### src/rtl/flex_enable_gen_if.sv
// Channel bus of flex_enable_gen: per-channel strobes and clears in;
// pulses, status flags and the selected event count out.
interface flex_enable_gen_if #(
   parameter int unsigned NUM_CH = 4,
   parameter int unsigned CNT_W  = 8
);
   localparam int unsigned SEL_W = (NUM_CH > 1) ? $clog2(NUM_CH) : 1;

   logic [NUM_CH-1:0] slow_enable;
   logic [NUM_CH-1:0] ovr_clr;
   logic [SEL_W-1:0]  cnt_sel;
   logic [NUM_CH-1:0] fast_enable;
   logic [NUM_CH-1:0] busy;
   logic [NUM_CH-1:0] overrun;
   logic [CNT_W-1:0]  cnt_out;

   modport master (
      output slow_enable, ovr_clr, cnt_sel,
      input  fast_enable, busy, overrun, cnt_out
   );

   modport slave (
      input  slow_enable, ovr_clr, cnt_sel,
      output fast_enable, busy, overrun, cnt_out
   );
endinterface

### src/rtl/flex_enable_gen.sv
// Per-channel edge-triggered fixed-width enable pulse generator with sticky overrun flags.
// Define FLEX_ENABLE_CNT_EN to add saturating per-channel accepted-trigger counters.
module flex_enable_gen #(
   parameter int unsigned NUM_CH    = 4,
   parameter int unsigned PULSE_LEN = 1,
   parameter int unsigned EDGE_MODE = 0,
   parameter int unsigned CNT_W     = 8
) (
   input  logic             clk,
   input  logic             n_rst,
   flex_enable_gen_if.slave bus
);
   localparam logic [3:0] PulseReload = 4'(PULSE_LEN - 1);

   typedef enum logic [1:0] {StArm, StIdle, StPulse} state_e;

`ifdef FLEX_ENABLE_CNT_EN
   localparam int unsigned SelW = (NUM_CH > 1) ? $clog2(NUM_CH) : 1;
   logic [CNT_W-1:0] w_evt [NUM_CH];
`endif

   for (genvar g = 0; g < NUM_CH; g++) begin : g_ch
      state_e     r_state, w_state;
      logic       r_prev;
      logic [3:0] r_cnt, w_cnt;
      logic       r_ovr, w_ovr_set;
      logic       w_rise, w_fall, w_trig;

      assign w_rise = bus.slow_enable[g] & ~r_prev;
      assign w_fall = ~bus.slow_enable[g] & r_prev;
      assign w_trig = (EDGE_MODE == 0) ? w_rise :
                      (EDGE_MODE == 1) ? w_fall : (w_rise | w_fall);

      always_comb begin
         w_state   = r_state;
         w_cnt     = r_cnt;
         w_ovr_set = 1'b0;
         unique case (r_state)
            StArm: w_state = StIdle;
            StIdle: begin
               if (w_trig) begin
                  w_state = StPulse;
                  w_cnt   = PulseReload;
               end
            end
            StPulse: begin
               // A trigger on the final pulse cycle starts a fresh pulse back-to-back.
               if (r_cnt == 4'd0) begin
                  if (w_trig) begin
                     w_cnt = PulseReload;
                  end else begin
                     w_state = StIdle;
                  end
               end else begin
                  w_cnt     = r_cnt - 4'd1;
                  w_ovr_set = w_trig;
               end
            end
            default: w_state = StArm;
         endcase
      end

      always_ff @(posedge clk) begin
         if (n_rst) begin
            r_state <= StArm;
            r_prev  <= 1'b0;
            r_cnt   <= 4'd0;
            r_ovr   <= 1'b0;
         end else begin
            r_state <= w_state;
            r_prev  <= bus.slow_enable[g];
            r_cnt   <= w_cnt;
            r_ovr   <= w_ovr_set | (r_ovr & ~bus.ovr_clr[g]);
         end
      end

      assign bus.fast_enable[g] = (r_state == StPulse);
      assign bus.busy[g]        = (r_state == StPulse);
      assign bus.overrun[g]     = r_ovr;

`ifdef FLEX_ENABLE_CNT_EN
      logic             w_accept;
      logic [CNT_W-1:0] r_evt;

      assign w_accept = w_trig & ((r_state == StIdle) |
                                  ((r_state == StPulse) & (r_cnt == 4'd0)));

      always_ff @(posedge clk) begin
         if (n_rst) begin
            r_evt <= '0;
         end else if (w_accept && (r_evt != '1)) begin
            r_evt <= r_evt + 1'b1;
         end
      end

      assign w_evt[g] = r_evt;
`endif
   end

`ifdef FLEX_ENABLE_CNT_EN
   // Out-of-range selects match no channel and fall through to zero.
   always_comb begin
      bus.cnt_out = '0;
      for (int unsigned i = 0; i < NUM_CH; i++) begin
         if (bus.cnt_sel == SelW'(i)) begin
            bus.cnt_out = w_evt[i];
         end
      end
   end
`else
   assign bus.cnt_out = '0;
`endif
endmodule

### src/flat_wrapper.sv
// flat-port wrapper written by rule: the top's interface ports become plain ports
module flex_enable_gen_flat 
#(
   parameter int unsigned NUM_CH    = 4,
   parameter int unsigned PULSE_LEN = 1,
   parameter int unsigned EDGE_MODE = 0,
   parameter int unsigned CNT_W     = 8
)
  (clk, n_rst, bus_slow_enable, bus_ovr_clr, bus_cnt_sel, bus_fast_enable, bus_busy, bus_overrun, bus_cnt_out);
  flex_enable_gen_if #(.NUM_CH(NUM_CH), .CNT_W(CNT_W)) bus_i ();
  input  logic clk;
  input  logic n_rst;
  input wire logic [$bits(bus_i.slow_enable)-1:0] bus_slow_enable;
  input wire logic [$bits(bus_i.ovr_clr)-1:0] bus_ovr_clr;
  input wire logic [$bits(bus_i.cnt_sel)-1:0] bus_cnt_sel;
  output wire logic [$bits(bus_i.fast_enable)-1:0] bus_fast_enable;
  output wire logic [$bits(bus_i.busy)-1:0] bus_busy;
  output wire logic [$bits(bus_i.overrun)-1:0] bus_overrun;
  output wire logic [$bits(bus_i.cnt_out)-1:0] bus_cnt_out;
  assign bus_i.slow_enable = bus_slow_enable;
  assign bus_i.ovr_clr = bus_ovr_clr;
  assign bus_i.cnt_sel = bus_cnt_sel;
  assign bus_fast_enable = bus_i.fast_enable;
  assign bus_busy = bus_i.busy;
  assign bus_overrun = bus_i.overrun;
  assign bus_cnt_out = bus_i.cnt_out;
  flex_enable_gen #(.NUM_CH(NUM_CH), .PULSE_LEN(PULSE_LEN), .EDGE_MODE(EDGE_MODE), .CNT_W(CNT_W)) u_core (.clk(clk), .n_rst(n_rst), .bus(bus_i));
endmodule
### config.mk
export PLATFORM = asap7
export DESIGN_NAME = flex_enable_gen_flat
export DESIGN_NICKNAME = d
export VERILOG_FILES = /design/src/rtl/flex_enable_gen_if.sv /design/src/rtl/flex_enable_gen.sv /design/src/flat_wrapper.sv
export SDC_FILE = /design/constraint.sdc
export NUM_CORES = 1
export LEC_CHECK = 0
export ABC_CLOCK_PERIOD_IN_PS = 320
export CORE_UTILIZATION = 55
export CORNER = TC
export DETAILED_ROUTE_END_ITERATION = 7
export DONT_BUFFER_PORTS = 1
export PLACE_DENSITY_LB_ADDON = 0.1
export SLEW_MARGIN = 25
export SYNTH_ARGS = -nofsm -noshare
export SYNTH_HDL_FRONTEND = slang
export SYNTH_SLANG_ARGS = --single-unit
### constraint.sdc
# times in ps, capacitances in fF
create_clock -name clk -period 320 [get_ports clk]
set_clock_uncertainty 5 [all_clocks]
set_input_delay 48 -clock clk [delete_from_list [all_inputs] [get_ports clk]]
set_output_delay 48 -clock clk [all_outputs]
set_load 5 [all_outputs]
==> impl_metrics.env, run 1 <==
export IMPL_cts_buffer_depth=2
export IMPL_route_detailed_drc=0
export IMPL_slew_viol_final=0
export IMPL_gr_usage_all_layers_pct=6.96
export IMPL_dp_cells=218
export IMPL_yosys_warnings=1
export IMPL_synth_ff_type="DFFHQNx1"
export IMPL_register_area_um2=9.33
export IMPL_cp_arrival_ps=205
export IMPL_overflow=0
export IMPL_cts_tree="done"
export IMPL_coreArea_um2=39.9
export IMPL_htree_levels=2
export IMPL_postRouteAntennaNets=0
export IMPL_root_buffer="BUFx2"
export IMPL_final_common_cell="DFFHQNx1"
export IMPL_required_ps=267
export IMPL_die_y_um=8.48
export IMPL_multiInputGateArea_um2=11.0
export IMPL_post_synth_cell_area_avg_um2=0.125
export IMPL_hold_path_class="primary input to register"
export IMPL_numCtsBuffers=5
export IMPL_status="complete, no violations"
export IMPL_slowest_stage="DFFHQNx1"
export IMPL_synth_async_reset_ratio_pct=0
export IMPL_pre_cts_slack_ps=104
export IMPL_maxClockFrequency_mhz=3880
export IMPL_seq_power_share_pct=51.8
export IMPL_clk_latency_ps=52
export IMPL_gr_usage_m2_pct=12.9
export IMPL_slew_headroom_pct=64.0
export IMPL_initial_core_util_pct=57.8
export IMPL_fin_area_um2=25.0
export IMPL_min_period_ps=258
export IMPL_syn2layout_area_growth_pct=8.22
export IMPL_yosysSeqAreaShare_pct=40.5
export IMPL_start_kind="register"
export IMPL_period_share_pct=80.6
export IMPL_setup_slack_ps=62.2
export IMPL_ir_drop_mv=2.80
export IMPL_final_core_util_pct=62.6
export IMPL_power_density_nw_per_um2=9550
export IMPL_fillers=226
export IMPL_cap_violations=0
export IMPL_p_switching_mw=0.0610
export IMPL_whs_ps=5.07
export IMPL_yosys_register_bits=32
export IMPL_place_area_um2=23.1
export IMPL_grt_pass1_vias=1479
export IMPL_grt_pass1_wl_um=615
export IMPL_finalHoldViolations=0
export IMPL_cp_slowest_stage_delay_ps=69
export IMPL_path_cells="INVx2 -> NAND2x1 -> INVx1"
export IMPL_m4_usage_pct=3.51
export IMPL_grt_busiest_layer="M3"
export IMPL_drive_above_1_share_pct=29.5
export IMPL_swShare_pct=25.6
export IMPL_firstDrtPassIters=3
export IMPL_gp_congestion=0.497
export IMPL_via_count=1534
export IMPL_nNetsFinal=204
export IMPL_via_per_inst=6.42
export IMPL_ctsHoldBuffers=11
export IMPL_finalPower_mw=0.238
export IMPL_syn_area_um2=23.1
export IMPL_setup_violations=0
export IMPL_cts_sinks=32
export IMPL_path_clk_slew_ps=33
export IMPL_worstMarginPinSlew_ps=115
export IMPL_crit_buf_inv=2
export IMPL_pwr_share_clk_pct=37.5
export IMPL_drt_first_iter_violations=18
export IMPL_final_cells=239
export IMPL_p_int_mw=0.177
export IMPL_ctsResizeCount=0
export IMPL_dieArea_um2=71.8
export IMPL_crit_path_end_kind="output pin"
export IMPL_final_cell_mix="32 x DFFHQNx1, 20 x INVx1, 18 x BUFx2"
export IMPL_routed_wl_um=377
export IMPL_cp_max_fo=4
export IMPL_grt_start_max_net_pins=17
export IMPL_synth_distinct_cells=38
export IMPL_io_pins=32
export IMPL_drt_wirelength_per_cell_um=1.58
export IMPL_place_hpwl_um=261
export IMPL_syn_inst=185
export IMPL_cpLargestDelayFamily="buffers and inverters"
export IMPL_diodes=0
export IMPL_use_m3_pct=15.1
export IMPL_rows=23
export IMPL_port_buffers=0
export IMPL_rsz0062_at_grt="no"
export IMPL_critPathKind="register to output pin"
export IMPL_tns_ps=0
export IMPL_leakagePower_nw=21.7
export IMPL_combinationalPowerShare_pct=10.7
export IMPL_die_w_um=8.48
export IMPL_post_cts_setup_buffers=0
## cells in the mapped netlist (2+ instances only)
cell type | instances | area [um2]
BUFx2 | 17 | 1.24
NOR2x1 | 12 | 1.05
OA211x2 | 2 | 0.233
AND5x1 | 2 | 0.233
OAI22x1 | 4 | 0.583
AOI21x1 | 2 | 0.233
OR3x1 | 10 | 0.875
OA21x2 | 11 | 1.12
INVx1 | 20 | 0.875
AO21x2 | 4 | 0.408
AND3x1 | 7 | 0.612
NAND2x1 | 11 | 0.962
DFFHQNx1 | 32 | 9.33
AO21x1 | 6 | 0.525
AND4x1 | 9 | 0.919
OR4x1 | 5 | 0.510
INVx2 | 3 | 0.175
AND2x2 | 8 | 0.700
## power groups by stage
stage	sequential, mW	combinational, mW	clock (mW)
final	0.124	0.0255	0.0894
after global placement	0.129	0.0209	0
after CTS	0.124	0.0247	0.0902
after floorplan	0.128	0.0240	0
after detailed placement	0.129	0.0213	0
after global routing	0.124	0.0265	0.0948
## layout make-up
class	count	area share, %
multi-input cells	108	44.0
flip-flops and latches	32	37.4
well taps	46	5.37
inverters	24	4.50
repair buffers	13	3.80
clock buffers	8	3.56
tie cells	8	1.40
## logic make-up (layout without fill, tap and decap cells)
logic type      Yosys count  in the layout  share of synthesized area, %
flops                    32             32                          40.5
xor+xnor                  1              1                         0.695
buf+inv                  44             45                          11.8
fa+ha+maj                 1              1                         0.569
simple gates             72             72                          29.9
other cells               1              8                         0.190
compound gates           34             34                          16.4
## registers in the layout (all words and copies together), names as in the netlist
signal and cells:
u_core.g_ch.r_cnt 16, u_core.g_ch.r_ovr 4, u_core.g_ch.r_prev 4, u_core.g_ch.r_state 8
## metal layers
layer | vias to the layer above | wire length [um] | part of all wire, %
M7 | - | 0 | 0
M6 | 0 | 0 | 0
M5 | 0 | 16 | 4.2
M4 | 27 | 30 | 8.0
M3 | 73 | 200 | 53
M2 | 813 | 130 | 34
M1 | 621 | - | -
## worst register-to-register path, stage delays in order (launching register included)
cell and delay [ps]:
DFFHQNx1 73, INVx2 19, NAND2x2 19, INVx2 28, OR3x1 44, OAI22x1 16
## final timing paths
check / from / end / slack [ps] / depth (start not counted)
max: u_core.g_ch[3].r_state[1] / bus_busy[3] / 62 / 3
min: bus_slow_enable[2] / u_core.g_ch[2].r_prev / 5 / 2
max reg2reg: u_core.g_ch[1].r_state[1] / u_core.g_ch[1].r_cnt[1] / 102 / 5
min reg2reg: u_core.g_ch[2].r_cnt[1] / u_core.g_ch[2].r_cnt[1] / 60 / 1
Note: power is estimated with default switching activity, not from simulation.
==> inputs of run 2 (changes only) <==
- ABC_CLOCK_PERIOD_IN_PS: 320 -> 260
- clock period: 320 -> 260 ps (I/O delays scaled with it)
==> run 2 against run 1 <==
Cell count grew 1.3%. Via count shrank 0.33%. Largest power group unchanged. Highest routed layer unchanged. Utilization grew 0.11 points.
==> impl_metrics.env, run 2 (same netlist as run 1, synthesis figures left out) <==
export IMPL_cts_tree="done"
export IMPL_htree_levels=2
export IMPL_slew_headroom_pct=65.4
export IMPL_largest_reg_flops=16
export IMPL_cp_arrival_ps=203
export IMPL_status="complete, no violations"
export IMPL_leakagePower_nw=21.9
export IMPL_cp_max_fo=4
export IMPL_ctsResizeCount=0
export IMPL_finalHoldViolations=0
export IMPL_initial_core_util_pct=57.8
export IMPL_drive_above_1_share_pct=30.6
export IMPL_die_y_um=8.48
export IMPL_nNetsFinal=207
export IMPL_drt_wirelength_per_cell_um=1.48
export IMPL_slew_viol_final=0
export IMPL_tns_ps=0
export IMPL_routed_wl_um=358
export IMPL_critPathKind="register to output pin"
export IMPL_postRouteAntennaNets=0
export IMPL_root_buffer="BUFx2"
export IMPL_setup_violations=0
export IMPL_grt_pass1_vias=1507
export IMPL_required_ps=216
export IMPL_fillers=209
export IMPL_cts_buffer_depth=2
export IMPL_fin_area_um2=25.0
export IMPL_die_w_um=8.48
export IMPL_via_per_inst=6.32
export IMPL_path_clk_slew_ps=33
export IMPL_grt_pass1_wl_um=608
export IMPL_crit_path_end_kind="output pin"
export IMPL_maxClockFrequency_mhz=4060
export IMPL_final_cell_mix="32 x DFFHQNx1, 20 x INVx1, 18 x BUFx2"
export IMPL_overflow=0
export IMPL_period_share_pct=94.8
export IMPL_ir_drop_mv=3.57
export IMPL_dieArea_um2=71.8
export IMPL_start_kind="register"
export IMPL_io_pins=32
export IMPL_reg_largest_list="u_core.g_ch.r_cnt (16), u_core.g_ch.r_state (8)"
export IMPL_grt_start_max_net_pins=20
export IMPL_drt_first_iter_violations=13
export IMPL_via_count=1529
export IMPL_route_detailed_drc=0
export IMPL_port_buffers=0
export IMPL_firstDrtPassIters=2
export IMPL_finalPower_mw=0.270
export IMPL_numCtsBuffers=5
export IMPL_gp_congestion=0.485
export IMPL_clk_latency_ps=51
export IMPL_place_area_um2=23.4
export IMPL_hold_path_class="primary input to register"
export IMPL_cts_sinks=32
export IMPL_final_common_cell="DFFHQNx1"
export IMPL_largest_register="u_core.g_ch.r_cnt"
export IMPL_worstMarginPinSlew_ps=111
export IMPL_rsz0062_at_grt="no"
export IMPL_rows=23
export IMPL_power_density_nw_per_um2=10800
export IMPL_diodes=0
export IMPL_coreArea_um2=39.9
export IMPL_syn2layout_area_growth_pct=8.41
export IMPL_gr_usage_all_layers_pct=6.83
export IMPL_place_hpwl_um=255
export IMPL_min_period_ps=247
export IMPL_cap_violations=0
==> run 2: cell types whose count changed in the layout (fill, tap and decap cells not counted), sizes merged <==
| cell | before | now |
|---|---|---|
| INV | 24 | 25 |
| BUF | 21 | 23 |
==> run 2: critical path, stage by stage, from the launching register on <==
cell and delay (ps):
DFFHQNx1 71, INVx2 16, NAND2x1 15, INVx1 16
BUFx3 32
==> run 2: final timing paths <==
check                                 start                       to  slack (ps)  cells after the start
setup / recovery  u_core.g_ch[3].r_state[1]       bus_fast_enable[3]          13                      4
hold / removal               bus_ovr_clr[2]     u_core.g_ch[2].r_ovr           4                      3
setup reg to reg    u_core.g_ch[3].r_cnt[1]     u_core.g_ch[3].r_ovr          41                      5
hold reg to reg     u_core.g_ch[2].r_cnt[1]  u_core.g_ch[2].r_cnt[1]          59                      1
==> run 2: cell type report <==
| class | instances | area [um2] | share of cell area [%] |
|---|---|---|---|
| multi-input cells | 108 | 11.0 | 43.9 |
| flip-flops and latches | 32 | 9.33 | 37.3 |
| well taps | 46 | 1.34 | 5.36 |
| repair buffers | 16 | 1.21 | 4.84 |
| inverters | 24 | 1.12 | 4.49 |
| clock buffers | 7 | 0.598 | 2.39 |
| tie cells | 8 | 0.350 | 1.40 |
| clock inverters | 1 | 0.0729 | 0.292 |
==> run 2: timing repair <==
action / 4_1_cts / 5_1_grt
endpoints found under the hold margin: 23 / 0
setup endpoints to repair: 0 / 0
hold buffers: 13 / 0
setup buffers: 0 / 0
==> run 2: stage by stage <==
stage / cells / worst slack [ps] / utilization, % / hold slack (ps)
floorplan: 192 / 58.8 / - / 41.0
global placement: 221 / 54.6 / 58.6 / 30.6
detailed placement: 221 / 54.6 / 58.6 / 30.7
CTS: 242 / 12.9 / 62.7 / 2.56
global route: 242 / 2.22 / 62.7 / 0.460
finish: 242 / 13.4 / 62.7 / 3.63
==> run 2: metal layers <==
| layer | global-route usage, % | wire length [um] |
|---|---|---|
| M3 | 14.7 | 183 |
| M6 | 0 | 0 |
| M7 | 0 | 0 |
| M4 | 3.34 | 26 |
| M2 | 12.8 | 130 |
| M5 | 2.44 | 17 |
==> run 2: power breakdown <==
part / leakage [nW] / internal (mW) / switching, mW
clock: 0.691 / 0.0351 / 0.0507
sequential: 7.09 / 0.147 / 0.00459
combinational: 14.1 / 0.0127 / 0.0190
==> inputs of run 3 (changes only) <==
- REMOVE_ABC_BUFFERS: not set -> 1
==> run 3 against run 2 <==
Cell count did not move. Global-route usage barely moved. Sequential power barely moved. Sequential cell count did not move. Die area did not move. Via count fell by 2.0%. Worst setup slack got worse by 1.1 ps. Largest cell class unchanged. Largest power group unchanged.
==> impl_metrics.env, run 3 (same netlist as run 1, synthesis figures left out) <==
export IMPL_grt_pass1_wl_um=604
export IMPL_worstMarginPinSlew_ps=113
export IMPL_grt_pass1_vias=1520
export IMPL_largest_register="u_core.g_ch.r_cnt"
export IMPL_final_cell_mix="32 x DFFHQNx1, 20 x INVx1, 19 x BUFx2"
export IMPL_crit_path_end_kind="output pin"
export IMPL_syn2layout_area_growth_pct=8.34
export IMPL_grt_start_max_net_pins=20
export IMPL_slew_headroom_pct=64.5
export IMPL_fin_area_um2=25.0
export IMPL_status="complete, no violations"
export IMPL_die_y_um=8.48
export IMPL_largest_reg_flops=16
export IMPL_via_count=1499
export IMPL_leakagePower_nw=21.8
export IMPL_reg_largest_list="u_core.g_ch.r_cnt (16), u_core.g_ch.r_state (8)"
export IMPL_port_buffers=0
export IMPL_tns_ps=0
export IMPL_period_share_pct=95.2
export IMPL_drt_first_iter_violations=5
export IMPL_numCtsBuffers=5
export IMPL_cts_buffer_depth=2
export IMPL_die_w_um=8.48
export IMPL_swShare_pct=27.5
export IMPL_gp_congestion=0.484
export IMPL_root_buffer="BUFx2"
export IMPL_start_kind="register"
export IMPL_overflow=0
export IMPL_postRouteAntennaNets=0
export IMPL_seq_power_share_pct=56.5
export IMPL_place_hpwl_um=259
export IMPL_finalHoldViolations=0
export IMPL_cap_violations=0
export IMPL_route_detailed_drc=0
export IMPL_setup_slack_ps=12.4
export IMPL_diodes=0
export IMPL_slew_viol_final=0
export IMPL_cp_arrival_ps=204
export IMPL_initial_core_util_pct=57.8
export IMPL_routed_wl_um=355
export IMPL_p_switching_mw=0.0740
export IMPL_pwr_share_clk_pct=31.7
export IMPL_dieArea_um2=71.8
export IMPL_coreArea_um2=39.9
export IMPL_rsz0062_at_grt="no"
export IMPL_nNetsFinal=207
export IMPL_via_per_inst=6.19
export IMPL_rows=23
export IMPL_hold_path_class="primary input to register"
export IMPL_htree_levels=2
export IMPL_cts_tree="done"
export IMPL_clk_latency_ps=51
export IMPL_combinationalPowerShare_pct=11.8
export IMPL_critPathKind="register to output pin"
export IMPL_cp_max_fo=5
export IMPL_pre_cts_slack_ps=49.9
export IMPL_power_density_nw_per_um2=10800
export IMPL_drive_above_1_share_pct=30.6
export IMPL_cts_sinks=32
export IMPL_io_pins=32
export IMPL_drt_wirelength_per_cell_um=1.47
export IMPL_min_period_ps=248
export IMPL_required_ps=216
export IMPL_final_common_cell="DFFHQNx1"
export IMPL_path_clk_slew_ps=31
export IMPL_ir_drop_mv=3.45
export IMPL_place_area_um2=23.3
export IMPL_firstDrtPassIters=4
export IMPL_setup_violations=0
export IMPL_p_int_mw=0.195
export IMPL_gr_usage_all_layers_pct=6.81
export IMPL_maxClockFrequency_mhz=4040
run 3: layout make-up:
class                   instances  area [um2]
repair buffers                 16        1.20
fillers                       220        14.9
tie cells                       8       0.350
clock buffers                   7       0.598
flip-flops and latches         32        9.33
multi-input cells             108        11.0
clock inverters                 1      0.0729
inverters                      24        1.12
well taps                      46        1.34
run 3: per-layer routing:
metal  global-route usage, %  vias up  routed length [um]
M3                      14.4       67                 176
M7                         0        -                   0
M5                      2.88        0                  16
M4                      3.34       27                  31
M6                         0        0                   0
M2                      12.6      778                 131
M1                         -      627                   -
run 3: worst paths after layout:
kind                             startpoint                       to  slack, ps  cells past startpoint
setup / recovery  u_core.g_ch[1].r_state[1]       bus_fast_enable[1]         12                      4
hold / removal               bus_ovr_clr[0]     u_core.g_ch[0].r_ovr          5                      3
setup reg to reg  u_core.g_ch[2].r_state[1]  u_core.g_ch[2].r_cnt[0]         48                      4
hold reg to reg     u_core.g_ch[2].r_cnt[1]  u_core.g_ch[2].r_cnt[1]         57                      1
run 3: what timing repair did:
item	in CTS	in global routing
setup buffers	0	0
resized for setup	0	0
endpoints found under the setup margin	0	0
hold buffers	13	1
hold endpoints to repair	23	1
run 3: stage by stage:
| stage | hold WS, ps | std cells | total power, mW | util, % |
|---|---|---|---|---|
| 4_1_cts | 1.75 | 241 | 0.271 | 62.4 |
| 2_1_floorplan | 28.7 | 172 | 0.182 | - |
| 5_1_grt | 0.880 | 242 | 0.278 | 62.6 |
| 3_5_place_dp | 31.6 | 220 | 0.185 | 58.4 |
| 6_report | 4.79 | 242 | 0.269 | 62.6 |
| 3_3_place_gp | 31.3 | 220 | 0.184 | 58.4 |
run 3: worst max-delay path: stages (launching register included):
cell and delay (ps):
DFFHQNx1 74, INVx2 20, NAND2x2 19, INVx2 10, BUFx3 29
run 3: power by group through the flow:
| stage | sequential [mW] | clock (mW) | combinational, mW |
|---|---|---|---|
| floorplan | 0.158 | 0 | 0.0244 |
| global placement | 0.158 | 0 | 0.0261 |
| detailed placement | 0.158 | 0 | 0.0265 |
| CTS | 0.152 | 0.0872 | 0.0314 |
| global route | 0.152 | 0.0924 | 0.0332 |
| finish | 0.152 | 0.0854 | 0.0319 |
